## src/rtl/sl_tx_fifo.sv

```systemverilog
// ============================================================================
// Module   : sl_tx_fifo
// Purpose  : Queued SL-line transmitter. Words are sent LSB first on two
//            strobe lines, followed by a parity phase, a stop phase and a gap.
// Revision : 1.0 - initial release
// ============================================================================
`default_nettype none

module sl_tx_fifo #(
    parameter int DATA_W     = 32,
    parameter int FIFO_DEPTH = 4,
    parameter int DIV_W      = 8,
    parameter int LEN_W      = $clog2(DATA_W + 1)
) (
    input  logic                              clk,
    input  logic                              reset,
    input  logic [DATA_W-1:0]                 tx_data,
    input  logic [LEN_W-1:0]                  tx_len,
    input  logic                              tx_valid,
    output logic                              tx_ready,
    input  logic [DIV_W-1:0]                  half_period,
    output logic                              sl0,
    output logic                              sl1,
    output logic                              busy,
    output logic [$clog2(FIFO_DEPTH+1)-1:0]   fifo_level,
    output logic                              len_err
);

    localparam int c_LVL_W = $clog2(FIFO_DEPTH + 1);
    localparam int c_PTR_W = $clog2(FIFO_DEPTH);
    localparam int c_ENT_W = LEN_W + DATA_W;

    typedef enum logic [2:0] {
        ST_IDLE   = 3'd0,
        ST_BIT_LO = 3'd1,
        ST_BIT_HI = 3'd2,
        ST_PAR    = 3'd3,
        ST_PAR_HI = 3'd4,
        ST_STOP   = 3'd5,
        ST_GAP    = 3'd6
    } state_t;

    // ------------------------------------------------------------------
    // Queue storage
    // ------------------------------------------------------------------
    logic [c_ENT_W-1:0] r_mem [FIFO_DEPTH];
    logic [c_PTR_W-1:0] r_wr_ptr;
    logic [c_PTR_W-1:0] r_rd_ptr;
    logic [c_LVL_W-1:0] r_count;
    logic               r_len_err;

    logic               w_accept;
    logic               w_len_ok;
    logic               w_store;
    logic               w_pop;
    logic [c_ENT_W-1:0] w_head;

    // ------------------------------------------------------------------
    // Serializer state
    // ------------------------------------------------------------------
    state_t             r_state;
    state_t             w_state_next;
    logic [DATA_W-1:0]  r_shift;
    logic [LEN_W-1:0]   r_bits;
    logic [DIV_W-1:0]   r_period;
    logic [DIV_W-1:0]   r_timer;
    logic               r_par0;
    logic               r_par1;
    logic               r_sl0;
    logic               r_sl1;
    logic               w_sl0;
    logic               w_sl1;
    logic               w_done;
    logic [DIV_W-1:0]   w_period;

    assign tx_ready   = (r_count != c_LVL_W'(FIFO_DEPTH));
    assign w_accept   = tx_valid && tx_ready;
    assign w_len_ok   = (tx_len != '0) && ({1'b0, tx_len} <= (LEN_W + 1)'(DATA_W));
    assign w_store    = w_accept && w_len_ok;
    assign w_head     = r_mem[r_rd_ptr];
    assign w_done     = (r_timer == '0);
    assign w_period   = (half_period == '0) ? DIV_W'(1) : half_period;

    assign fifo_level = r_count;
    assign len_err    = r_len_err;
    assign busy       = (r_state != ST_IDLE);
    assign sl0        = r_sl0;
    assign sl1        = r_sl1;

    always_ff @(posedge clk) begin
        if (w_store) begin
            r_mem[r_wr_ptr] <= {tx_len, tx_data};
        end
    end

    always_ff @(posedge clk or posedge reset) begin
        if (reset) begin
            r_wr_ptr  <= '0;
            r_rd_ptr  <= '0;
            r_count   <= '0;
            r_len_err <= 1'b0;
        end else begin
            r_len_err <= w_accept && !w_len_ok;
            if (w_store) begin
                r_wr_ptr <= r_wr_ptr + c_PTR_W'(1);
            end
            if (w_pop) begin
                r_rd_ptr <= r_rd_ptr + c_PTR_W'(1);
            end
            r_count <= r_count + c_LVL_W'(w_store) - c_LVL_W'(w_pop);
        end
    end

    // ------------------------------------------------------------------
    // Next-state and line decode
    // ------------------------------------------------------------------
    always_comb begin
        w_state_next = r_state;
        w_pop        = 1'b0;
        w_sl0        = 1'b1;
        w_sl1        = 1'b1;
        case (r_state)
            ST_IDLE: begin
                if (r_count != '0) begin
                    w_pop        = 1'b1;
                    w_state_next = ST_BIT_LO;
                end
            end
            ST_BIT_LO: begin
                w_sl0 = r_shift[0];
                w_sl1 = ~r_shift[0];
                if (w_done) w_state_next = ST_BIT_HI;
            end
            ST_BIT_HI: begin
                if (w_done) w_state_next = (r_bits == LEN_W'(1)) ? ST_PAR : ST_BIT_LO;
            end
            ST_PAR: begin
                w_sl0 = r_par0;
                w_sl1 = r_par1;
                if (w_done) w_state_next = ST_PAR_HI;
            end
            ST_PAR_HI: begin
                if (w_done) w_state_next = ST_STOP;
            end
            ST_STOP: begin
                w_sl0 = 1'b0;
                w_sl1 = 1'b0;
                if (w_done) w_state_next = ST_GAP;
            end
            ST_GAP: begin
                if (w_done) w_state_next = ST_IDLE;
            end
            default: begin
                w_state_next = ST_IDLE;
            end
        endcase
    end

    // Lines are the registered decode of the current state, so they trail
    // the state register by one cycle.
    always_ff @(posedge clk or posedge reset) begin
        if (reset) begin
            r_state  <= ST_IDLE;
            r_shift  <= '0;
            r_bits   <= '0;
            r_period <= DIV_W'(1);
            r_timer  <= '0;
            r_par0   <= 1'b1;
            r_par1   <= 1'b0;
            r_sl0    <= 1'b1;
            r_sl1    <= 1'b1;
        end else begin
            r_state <= w_state_next;
            r_sl0   <= w_sl0;
            r_sl1   <= w_sl1;
            if (w_pop) begin
                r_shift  <= w_head[DATA_W-1:0];
                r_bits   <= w_head[c_ENT_W-1:DATA_W];
                r_period <= w_period;
                r_timer  <= w_period - DIV_W'(1);
                r_par0   <= 1'b1;
                r_par1   <= 1'b0;
            end else if (r_state != ST_IDLE) begin
                if (w_done) begin
                    r_timer <= r_period - DIV_W'(1);
                    if (r_state == ST_BIT_LO) begin
                        if (r_shift[0]) r_par1 <= ~r_par1;
                        else            r_par0 <= ~r_par0;
                    end
                    if (r_state == ST_BIT_HI) begin
                        r_shift <= r_shift >> 1;
                        r_bits  <= r_bits - LEN_W'(1);
                    end
                end else begin
                    r_timer <= r_timer - DIV_W'(1);
                end
            end
        end
    end

endmodule

`default_nettype wire

```

## config.mk

```make
export PLATFORM = asap7
export DESIGN_NAME = sl_tx_fifo
export DESIGN_NICKNAME = d
export VERILOG_FILES = /design/src/rtl/sl_tx_fifo.sv
export SDC_FILE = /design/constraint.sdc
export NUM_CORES = 1
export LEC_CHECK = 0
export BUFFER_PORTS_ARGS = -buffer_cell BUFx2_ASAP7_75t_R
export CORE_ASPECT_RATIO = 1.75
export CORE_UTILIZATION = 45
export CORNER = TC
export DETAILED_ROUTE_END_ITERATION = 12
export PLACE_DENSITY = 0.72
export SLEW_MARGIN = 25
export SYNTH_ARGS = -nofsm -noshare
export SYNTH_HDL_FRONTEND = slang
export SYNTH_SLANG_ARGS = --single-unit
```

## constraint.sdc

```tcl
# times in ps, capacitances in fF
create_clock -name clk -period 409 [get_ports clk]
set_input_delay 20.45 -clock clk [delete_from_list [all_inputs] [get_ports clk]]
set_output_delay 20.45 -clock clk [all_outputs]
set_load 5 [all_outputs]
```

==> results of run 1 <==
## layout make-up
type,instances,area [sq um],share of cell area (%)
timing repair buffer,239,18.5,10.4
clock buffer,19,4.49,2.52
tie,69,3.02,1.70
tap,180,5.25,2.95
clock inverter,1,0.117,0.0656
multi-input combinational,738,70.0,39.4
sequential,221,70.5,39.6
inverter,136,5.99,3.37
## worst max path at each step
stage | startpoint | endpoint | slack, ps | cells past startpoint
final | r_state[0] | r_timer[7] | 30 | 7
after global routing | r_state[0] | r_timer[7] | 23 | 7
after floorplan | r_state[2] | r_timer[7] | 54 | 10
after detailed placement | r_state[0] | r_timer[7] | 38 | 7
after global placement | r_state[0] | r_timer[7] | 41 | 7
after CTS | r_state[0] | r_timer[7] | 36 | 7
## per-layer routing
metal / wire [um] / up-vias
M7: 0 / -
M6: 0 / 0
M5: 49 / 0
M4: 180 / 37
M3: 1520 / 369
M2: 986 / 5615
M1: - / 4260
## sequential cells by signal, summed over array words and instances, names as in the netlist
name and count:
r_mem 152, r_shift 32, r_period 8, r_timer 8, r_bits 6, fifo_level 3, r_state 3, r_rd_ptr 2
r_wr_ptr 2, len_err 1, r_par0 1, r_par1 1, sl0 1, sl1 1
## logic make-up after synthesis
group / count (synthesis) / synth area share [%]
simple gates: 336 / 19.5
flops: 221 / 46.1
buf+inv: 219 / 8.16
compound gates: 381 / 24.0
fa+ha+maj: 1 / 0.133
other cells: 1 / 0.0286
xor+xnor: 20 / 2.11
## cell usage after synthesis, types with 3 or more instances
| cell | number |
|---|---|
| AO21x1 | 260 |
| AOI22x1 | 4 |
| BUFx2 | 79 |
| DFFASRHQNx1 | 69 |
| NAND2x1 | 85 |
| AND5x1 | 3 |
| AND3x1 | 18 |
| OR2x2 | 3 |
| OR4x1 | 5 |
| NOR2x1 | 192 |
| OA211x2 | 78 |
| AND2x2 | 9 |
| XOR2x2 | 3 |
| OR3x1 | 14 |
| INVx1 | 135 |
| AND4x1 | 3 |
| OA21x2 | 27 |
| DFFHQNx1 | 152 |
| OAI21x1 | 6 |
| XNOR2x2 | 16 |
## power breakdown
part | total [mW] | switching (mW) | internal [mW]
sequential | 1.47 | 0.262 | 1.21
clock | 0.442 | 0.214 | 0.227
combinational | 1.46 | 0.631 | 0.825
total | 3.37 | 1.11 | 2.26
## repair_timing
| action | CTS | global route |
|---|---|---|
| setup buffers | 0 | 0 |
| endpoints found under the hold margin | 200 | 2 |
| hold buffers | 150 | 2 |
## critical path: cells and delay by family, from the launching register on
family / cells / cell delay [ps]
flops: 1 / 89
simple gates: 3 / 163
buf+inv: 1 / 21
compound gates: 3 / 98
## through the flow
stage / instance area (sq um) / instances / hold slack (ps)
after floorplan: 156 / 1247 / 28.6
after global placement: 162 / 1431 / 50.1
after detailed placement: 162 / 1431 / 50.3
after CTS: 178 / 1601 / 0.183
after global routing: 178 / 1603 / 0.566
final: 178 / 1603 / 0.533
==> results.ini, run 1 <==
[setup_path]
r2r_setup_slack_ps = 30
start_kind = flop
end_kind = flop
crit_path_max_incr_delay_ps = 89
r2r-start = r_state[0]
r2r_cells = 7
worstPathRequired_ps = 485
r2r-end = r_timer[7]
crit_chain = AND3x4 -> INVx3 -> OR3x1 -> OA21x2 -> OR5x1 -> OA211x2 -> AO221x1
slowest_stage = DFFASRHQNx1
cp.arrival_ps = 454
path_max_fanout = 11
crit_type = reg2reg

[die]
dieWidth_um = 15.9
core_area_sq_um = 337
die-area_sq_um = 421
rows = 90
dieHeight_um = 26.4
start_util_pct = 45.4
io_pins = 57

[placement]
port_buffers = 56
place_congestion = 0.561
dp_hpwl_um = 1770
pre_cts_slack_ps = 38.1

[grt]
m2_usage_pct = 16.8
grt_remaining_overflow = 0
grt_pass1_wl_um = 4480
grt_pass1_vias = 9812
grtUsagem4_pct = 1.21
gr-usage-all-layers_pct = 7.93
grt_start_max_net_pins = 68
grt_use_m3_pct = 18.4
gr-max-usage-layer = M3

[route]
via_count = 10281
final_antenna_net_count = 0
drc_errors = 0
drt-pass1-iter-count = 4
wl_per_cell_um = 1.71
viasPerCell = 6.41
drt_iter0_markers = 234
wirelength_um = 2740

[clock_tree]
cts_root_buffer = BUFx8
cts_tree = built
clock_latency_ps = 80
cts_resized = 0
cts.clk_slew.worst_paths_ps = 18
cts_buffers = 12
clock_sinks = 221
clockBufferDepth = 3
htree_levels = 1

[final_layout]
fill_cells = 1744
final_cell_mix = AO21x1 (260), BUFx2 (210), NOR2x1 (192)
fin_util_pct = 52.7
drive_gt1_share_pct = 28.0
areaGrowthSynthToFinish_pct = 16.2
antenna_cells = 0
final_common_cell = AO21x1
finalNetCount = 1467

[logic_synthesis]
yosys.area.top_type = DFFHQNx1
yosysWarningCount = 1
async_reset_ff_share_pct = 31.2
synth.area.top_cells = DFFHQNx1 (29%), DFFASRHQNx1 (17%), AO21x1 (15%), NOR2x1 (11%), OA211x2 (5.9%)
synth_area_per_cell_sq_um = 0.130
netlist_area_sq_um = 153
synth_seq_cells = 221
seq_area_frac_synth_pct = 46.1
ys.flop_type = DFFHQNx1
synth_top_cell_area_share_pct = 29.0
syn_inst = 1179
ys_types = 35

[timing]
setup_ws_ps = 30.3
rsz0062_at_grt = no
slew_viol_final = 0
setup_violations = 0
hold_violations = 0
finalCritPeriodShare_pct = 92.6
finalClockSkew_ps = 6.54
worst_pin_slew_ps = 208
timing.fmax_mhz = 2640
period_needed_ps = 379
fin_tns_setup_ps = 0
slew_headroom_pct = 34.9

[power_and_ir_drop]
vdd_drop_max_mv = 5.43
powerDensity_nw_per_um2 = 18900
power_mw = 3.37
leakage_nw = 132

[run_status]
status = completed

[run]
drv_cap = 0

[worst_hold_path]
min_path_type = in2async

No activity file was read; power rests on OpenSTA's default activity.
==> run 2, diff against run 1 <==
--- a/config.mk
+++ b/config.mk
@@ -7,11 +7,13 @@
 export LEC_CHECK = 0
 export BUFFER_PORTS_ARGS = -buffer_cell BUFx2_ASAP7_75t_R
 export CORE_ASPECT_RATIO = 1.75
+export CORE_MARGIN = 1.2
 export CORE_UTILIZATION = 45
 export CORNER = TC
 export DETAILED_ROUTE_END_ITERATION = 12
-export PLACE_DENSITY = 0.72
+export PLACE_DENSITY = 0.73
 export SLEW_MARGIN = 25
 export SYNTH_ARGS = -nofsm -noshare
 export SYNTH_HDL_FRONTEND = slang
 export SYNTH_SLANG_ARGS = --single-unit
+export TNS_END_PERCENT = 1
==> results.ini, run 2 (synthesized netlist as in run 1, its figures left out) <==
[final_layout]
fill_cells = 1695  ; -2.8%
multi_input_area_sq_um = 70.0  ; unchanged
regArea_sq_um = 70.5  ; unchanged
areaGrowthSynthToFinish_pct = 15.8
finalNetCount = 1455  ; -0.82%
drive_gt1_share_pct = 27.4  ; -0.61 points
largest-register = r_mem
layoutNonFillerInstCount = 1589  ; -0.87%
top_regs = r_mem (152), r_shift (32)
final_cell_mix = AO21x1 (260), BUFx2 (204), NOR2x1 (192)
largest_reg_flops = 152  ; unchanged
stdcell_area_sq_um = 177  ; -0.34%
final_common_cell = AO21x1
antenna_cells = 0  ; unchanged

[placement]
place_congestion = 0.551  ; -1.7%
place_inst = 1421  ; -0.70%
post_dp_cell_area_sq_um = 161  ; -0.47%
dp_hpwl_um = 1710  ; -3.1%
port_buffers = 56  ; unchanged

[route]
drt_iter0_markers = 207  ; -12%
wirelength_um = 2690  ; -1.8%
routed-wl-m4_um = 175  ; -2.8%
m2_length_um = 980  ; -0.61%
drc_errors = 0  ; unchanged
final_antenna_net_count = 0  ; unchanged
drt-pass1-iter-count = 4  ; unchanged
top_layer = M5
viasPerCell = 6.41  ; about the same
wl_per_cell_um = 1.69  ; -0.96%
dr_wl_m3_um = 1470  ; -3.5%
via_count = 10193  ; -0.86%

[setup_path]
end_kind = flop
cp.arrival_ps = 449  ; -5 ps
r2r_cells = 6  ; -1
slowest_stage = DFFASRHQNx1
worstPathRequired_ps = 479  ; -6 ps
cp.depth = 6  ; -1
r2r_setup_slack_ps = 29  ; about the same
path_max_fanout = 7  ; -4
crit_type = reg2reg
crit_end = r_timer[7]
worst-path-buf-inv = 0  ; -1
crit_path_max_incr_delay_ps = 88  ; about the same
startpoint = fifo_level[1]
start_kind = flop
crit_chain = NAND3x1 -> AND5x1 -> AOI22x1 -> OR5x1 -> OA211x2 -> AO221x1
cp_top_family = simple AND/OR/NAND/NOR gates
r2r-end = r_timer[7]
r2r-start = fifo_level[1]

[die]
core_area_sq_um = 333  ; -1.1%
io_pins = 57  ; unchanged
die-area_sq_um = 438  ; +4.1%
start_util_pct = 45.9  ; +0.51 points
rows = 89  ; -1.1%
dieHeight_um = 26.8  ; +1.5%
dieWidth_um = 16.3  ; +2.5%

[clock_tree]
cts_tree = built
cts_resized = 0  ; unchanged
clock_latency_ps = 80  ; about the same
clock_sinks = 221  ; unchanged
cts_root_buffer = BUFx8
clockBufferDepth = 3  ; unchanged
cts.clk_slew.worst_paths_ps = 19  ; about the same
htree_levels = 1  ; unchanged
cts_setup_buffers = 0  ; unchanged
cts_buffers = 13  ; +1

[grt]
grt_start_max_net_pins = 154  ; +130%
gr-usage-all-layers_pct = 7.47  ; -0.46 points
grt_pass1_wl_um = 4480  ; about the same
grt_remaining_overflow = 0  ; unchanged
grt_pass1_vias = 9930  ; +1.2%

[timing]
rsz0062_at_grt = no
timing.fmax_mhz = 2630  ; -0.30%
slew_headroom_pct = 56.2  ; +21 points
finalClockSkew_ps = 7.74  ; +1.20 ps
finalCritPeriodShare_pct = 92.9  ; +0.28 points
worst_pin_slew_ps = 140  ; -67.9 ps
period_needed_ps = 380  ; +1.13 ps
hold_violations = 0  ; unchanged
setup_violations = 0  ; unchanged
fin_tns_setup_ps = 0  ; unchanged
slew_viol_final = 0  ; unchanged

[run_status]
status = completed

[power_and_ir_drop]
powerDensity_nw_per_um2 = 18800  ; -0.47%
leakage_nw = 132  ; -0.25%
power_mw = 3.34  ; -0.81%
vdd_drop_max_mv = 5.28  ; -2.7%

[run]
drv_cap = 0  ; unchanged

[worst_hold_path]
min_path_type = in2reg

==> run 2: changes by cell type in the layout (fill, tap and decap cells not counted) <==
cell and delta:
BUFx3 -7, BUFx2 -6, BUFx6f -2, INVx3 +2, BUFx10 +1, BUFx24 +1
BUFx4f -1, BUFx8 -1, CKINVDCx8 +1, INVx4 +1, INVx6 -1
==> run 2: routing by layer <==
layer / GRT usage (%) / up-vias
M1: - / 4235
M4: 1.08 / 46
M5: 1.74 / 0
M3: 17.1 / 375
M2: 15.9 / 5537
M7: 0 / -
M6: 0 / 0
==> run 2: where the power goes <==
part	leakage [nW]	switching, mW	internal, mW
Clock	6.88	0.220	0.219
Sequential	47.2	0.256	1.21
Combinational	77.7	0.627	0.810
==> run 2: worst min path at each step <==
stage	to	from	cells past startpoint
after floorplan	r_mem[3][36]	tx_len[4]	1
after global placement	r_period[4]	reset	2
after detailed placement	r_period[4]	reset	2
after CTS	r_mem[3][12]	tx_data[12]	4
after global routing	r_mem[3][7]	tx_data[7]	4
final	r_mem[0][1]	tx_data[1]	4
==> run 2: tightest hold or removal path: stages <==
cell,delay (ps)
BUFx2,15
BUFx2,18
BUFx2,21
AO21x1,21
==> run 2: cell type report <==
type,instances,area share [%]
inverters,136,3.38
clock inverters,4,0.313
tie cells,69,1.70
well taps,178,2.93
repair buffers,226,10.1
multi-input cells,738,39.5
clock buffers,17,2.37
flip-flops and latches,221,39.8
==> run 2: metrics by stage <==
| step | utilization (%) | setup slack (ps) | hold slack, ps |
|---|---|---|---|
| 3_3_place_gp | 48.4 | 45.6 | 49.8 |
| 4_1_cts | 52.9 | 33.3 | 0.0463 |
| 3_5_place_dp | 48.4 | 39.7 | 49.6 |
| 2_1_floorplan | - | 53.7 | 28.6 |
| 6_report | 53.2 | 29.2 | 2.25 |
| 5_1_grt | 53.2 | 20.8 | 0.237 |
==> run 2: timing repair <==
action	in CTS	in global routing
setup endpoints to repair	0	0
endpoints found under the hold margin	184	10
hold buffers	141	5
==> run 3, diff against run 2 <==
--- a/config.mk
+++ b/config.mk
@@ -8,10 +8,10 @@
 export BUFFER_PORTS_ARGS = -buffer_cell BUFx2_ASAP7_75t_R
 export CORE_ASPECT_RATIO = 1.75
 export CORE_MARGIN = 1.2
-export CORE_UTILIZATION = 45
+export CORE_UTILIZATION = 29
 export CORNER = TC
 export DETAILED_ROUTE_END_ITERATION = 12
-export PLACE_DENSITY = 0.73
+export PLACE_DENSITY = 0.55
 export SLEW_MARGIN = 25
 export SYNTH_ARGS = -nofsm -noshare
 export SYNTH_HDL_FRONTEND = slang
==> results.ini, run 3 (synthesized netlist as in run 1, its figures left out) <==
[run_status]
status = completed

[die]
rows = 111  ; +25%
io_pins = 57  ; unchanged
dieWidth_um = 19.8  ; +21%
dieHeight_um = 32.8  ; +22%
die-area_sq_um = 648  ; +48%
core_area_sq_um = 518  ; +55%
start_util_pct = 29.6  ; -16 points

[worst_hold_path]
min_path_type = in2async

[clock_tree]
cts.clk_slew.worst_paths_ps = 17  ; about the same
cts_root_buffer = BUFx8
cts_buffers = 13  ; unchanged
clock_latency_ps = 80  ; about the same
cts_tree = built
hold_buffers = 149  ; +5.7%
cts_resized = 0  ; unchanged
clockBufferDepth = 3  ; unchanged
cts_setup_buffers = 0  ; unchanged
htree_levels = 1  ; unchanged
clock_sinks = 221  ; unchanged

[timing]
worst_pin_slew_ps = 181  ; +40.8 ps
slew_headroom_pct = 43.4  ; -13 points
hold_violations = 0  ; unchanged
finalClockSkew_ps = 6.26  ; -1.48 ps
hold_ws_ps = 4.55  ; +2.29 ps
fin_tns_setup_ps = 0  ; unchanged
slew_viol_final = 0  ; unchanged
timing.fmax_mhz = 2730  ; +3.7%
setup_violations = 0  ; unchanged
period_needed_ps = 366  ; -13.5 ps
finalCritPeriodShare_pct = 89.6  ; -3.3 points
rsz0062_at_grt = no

[setup_path]
end_kind = flop
crit_type = reg2reg
path_max_fanout = 7  ; unchanged
start_kind = flop
cp.arrival_ps = 442  ; -7 ps
worstPathRequired_ps = 485  ; +6 ps

[final_layout]
largest-register = r_mem
largest_reg_flops = 152  ; unchanged
antenna_cells = 0  ; unchanged
finalNetCount = 1463  ; +0.55%
drive_gt1_share_pct = 27.8  ; +0.41 points
final_cell_mix = AO21x1 (260), BUFx2 (207), NOR2x1 (192)
layoutNonFillerInstCount = 1641  ; +3.3%
top_regs = r_mem (152), r_shift (32)
final_common_cell = AO21x1
stdcell_area_sq_um = 179  ; +0.83%
areaGrowthSynthToFinish_pct = 16.8

[placement]
port_buffers = 56  ; unchanged
post_dp_cell_area_sq_um = 163  ; +1.1%
place_inst = 1471  ; +3.5%
place_congestion = 0.523  ; -5.2%
dp_hpwl_um = 1920  ; +12%

[grt]
grt_start_max_net_pins = 64  ; -58%
grt_pass1_vias = 9778  ; -1.5%
grt_pass1_wl_um = 4800  ; +7.1%
grt_remaining_overflow = 0  ; unchanged
gr-usage-all-layers_pct = 5.59  ; -1.9 points

[power_and_ir_drop]
powerDensity_nw_per_um2 = 18800  ; about the same
vdd_drop_max_mv = 4.70  ; -11%
leakage_nw = 132  ; -0.17%

[route]
m2_length_um = 1180  ; +21%
final_antenna_net_count = 0  ; unchanged
wirelength_um = 2980  ; +11%
routed-wl-m4_um = 148  ; -15%
drt-pass1-iter-count = 3  ; -1
via_count = 10242  ; +0.48%
drt_iter0_markers = 211  ; +1.9%
viasPerCell = 6.24  ; -2.7%
dr_wl_m3_um = 1590  ; +8.3%
wl_per_cell_um = 1.82  ; +7.5%
top_layer = M5
drc_errors = 0  ; unchanged

[run]
drv_cap = 0  ; unchanged

-- run 3: power breakdown --
part | leakage, nW | total [mW] | switching [mW] | internal [mW]
logic | 77.5 | 1.45 | 0.631 | 0.820
clock network | 6.92 | 0.444 | 0.215 | 0.229
registers | 47.2 | 1.47 | 0.262 | 1.21
total | 132 | 3.37 | 1.11 | 2.26
-- run 3: layout make-up --
class | instances | area (sq um)
Tie cell | 69 | 3.02
Inverter | 136 | 5.99
Timing Repair Buffer | 234 | 18.1
Clock buffer | 20 | 4.56
Tap cell | 222 | 6.47
Multi-Input combinational cell | 738 | 70.0
Clock inverter | 1 | 0.0729
Fill cell | 2544 | 339
Sequential cell | 221 | 70.5
-- run 3: path summary, 6_finish.rpt --
kind,endpoint,cells past startpoint,slack [ps],from
min in group clk,r_mem[2][1],4,5,tx_data[1]
setup reg to reg,r_timer[7],6,43,fifo_level[1]
max in group asynchronous,r_par0,5,331,reset
hold reg to reg,r_timer[5],1,64,r_timer[5]
setup / recovery,r_timer[7],6,43,fifo_level[1]
hold / removal,r_period[6],5,5,reset
-- run 3: per-layer routing --
metal / vias to the layer above / global-route usage (%)
M1: 4251 / -
M2: 5665 / 12.2
M3: 288 / 12.6
M4: 38 / 0.772
M5: 0 / 1.23
M6: 0 / 0
M7: - / 0
-- run 3: through the flow --
stage / setup WS, ps / power (mW) / utilization, %
5_1_grt: 29.6 / 3.50 / 34.5
2_1_floorplan: 53.7 / 2.72 / -
4_1_cts: 41.5 / 3.39 / 34.5
6_report: 42.7 / 3.37 / 34.5
3_5_place_dp: 42.3 / 2.88 / 31.5
3_3_place_gp: 48.7 / 2.87 / 31.5
-- run 3: critical path, stage by stage, from the launching register on --
cell	delay [ps]
DFFASRHQNx1	88
NAND3x1	50
AND5x1	54
AOI22x1	24
OR5x1	71
OA211x2	43
AO221x1	31
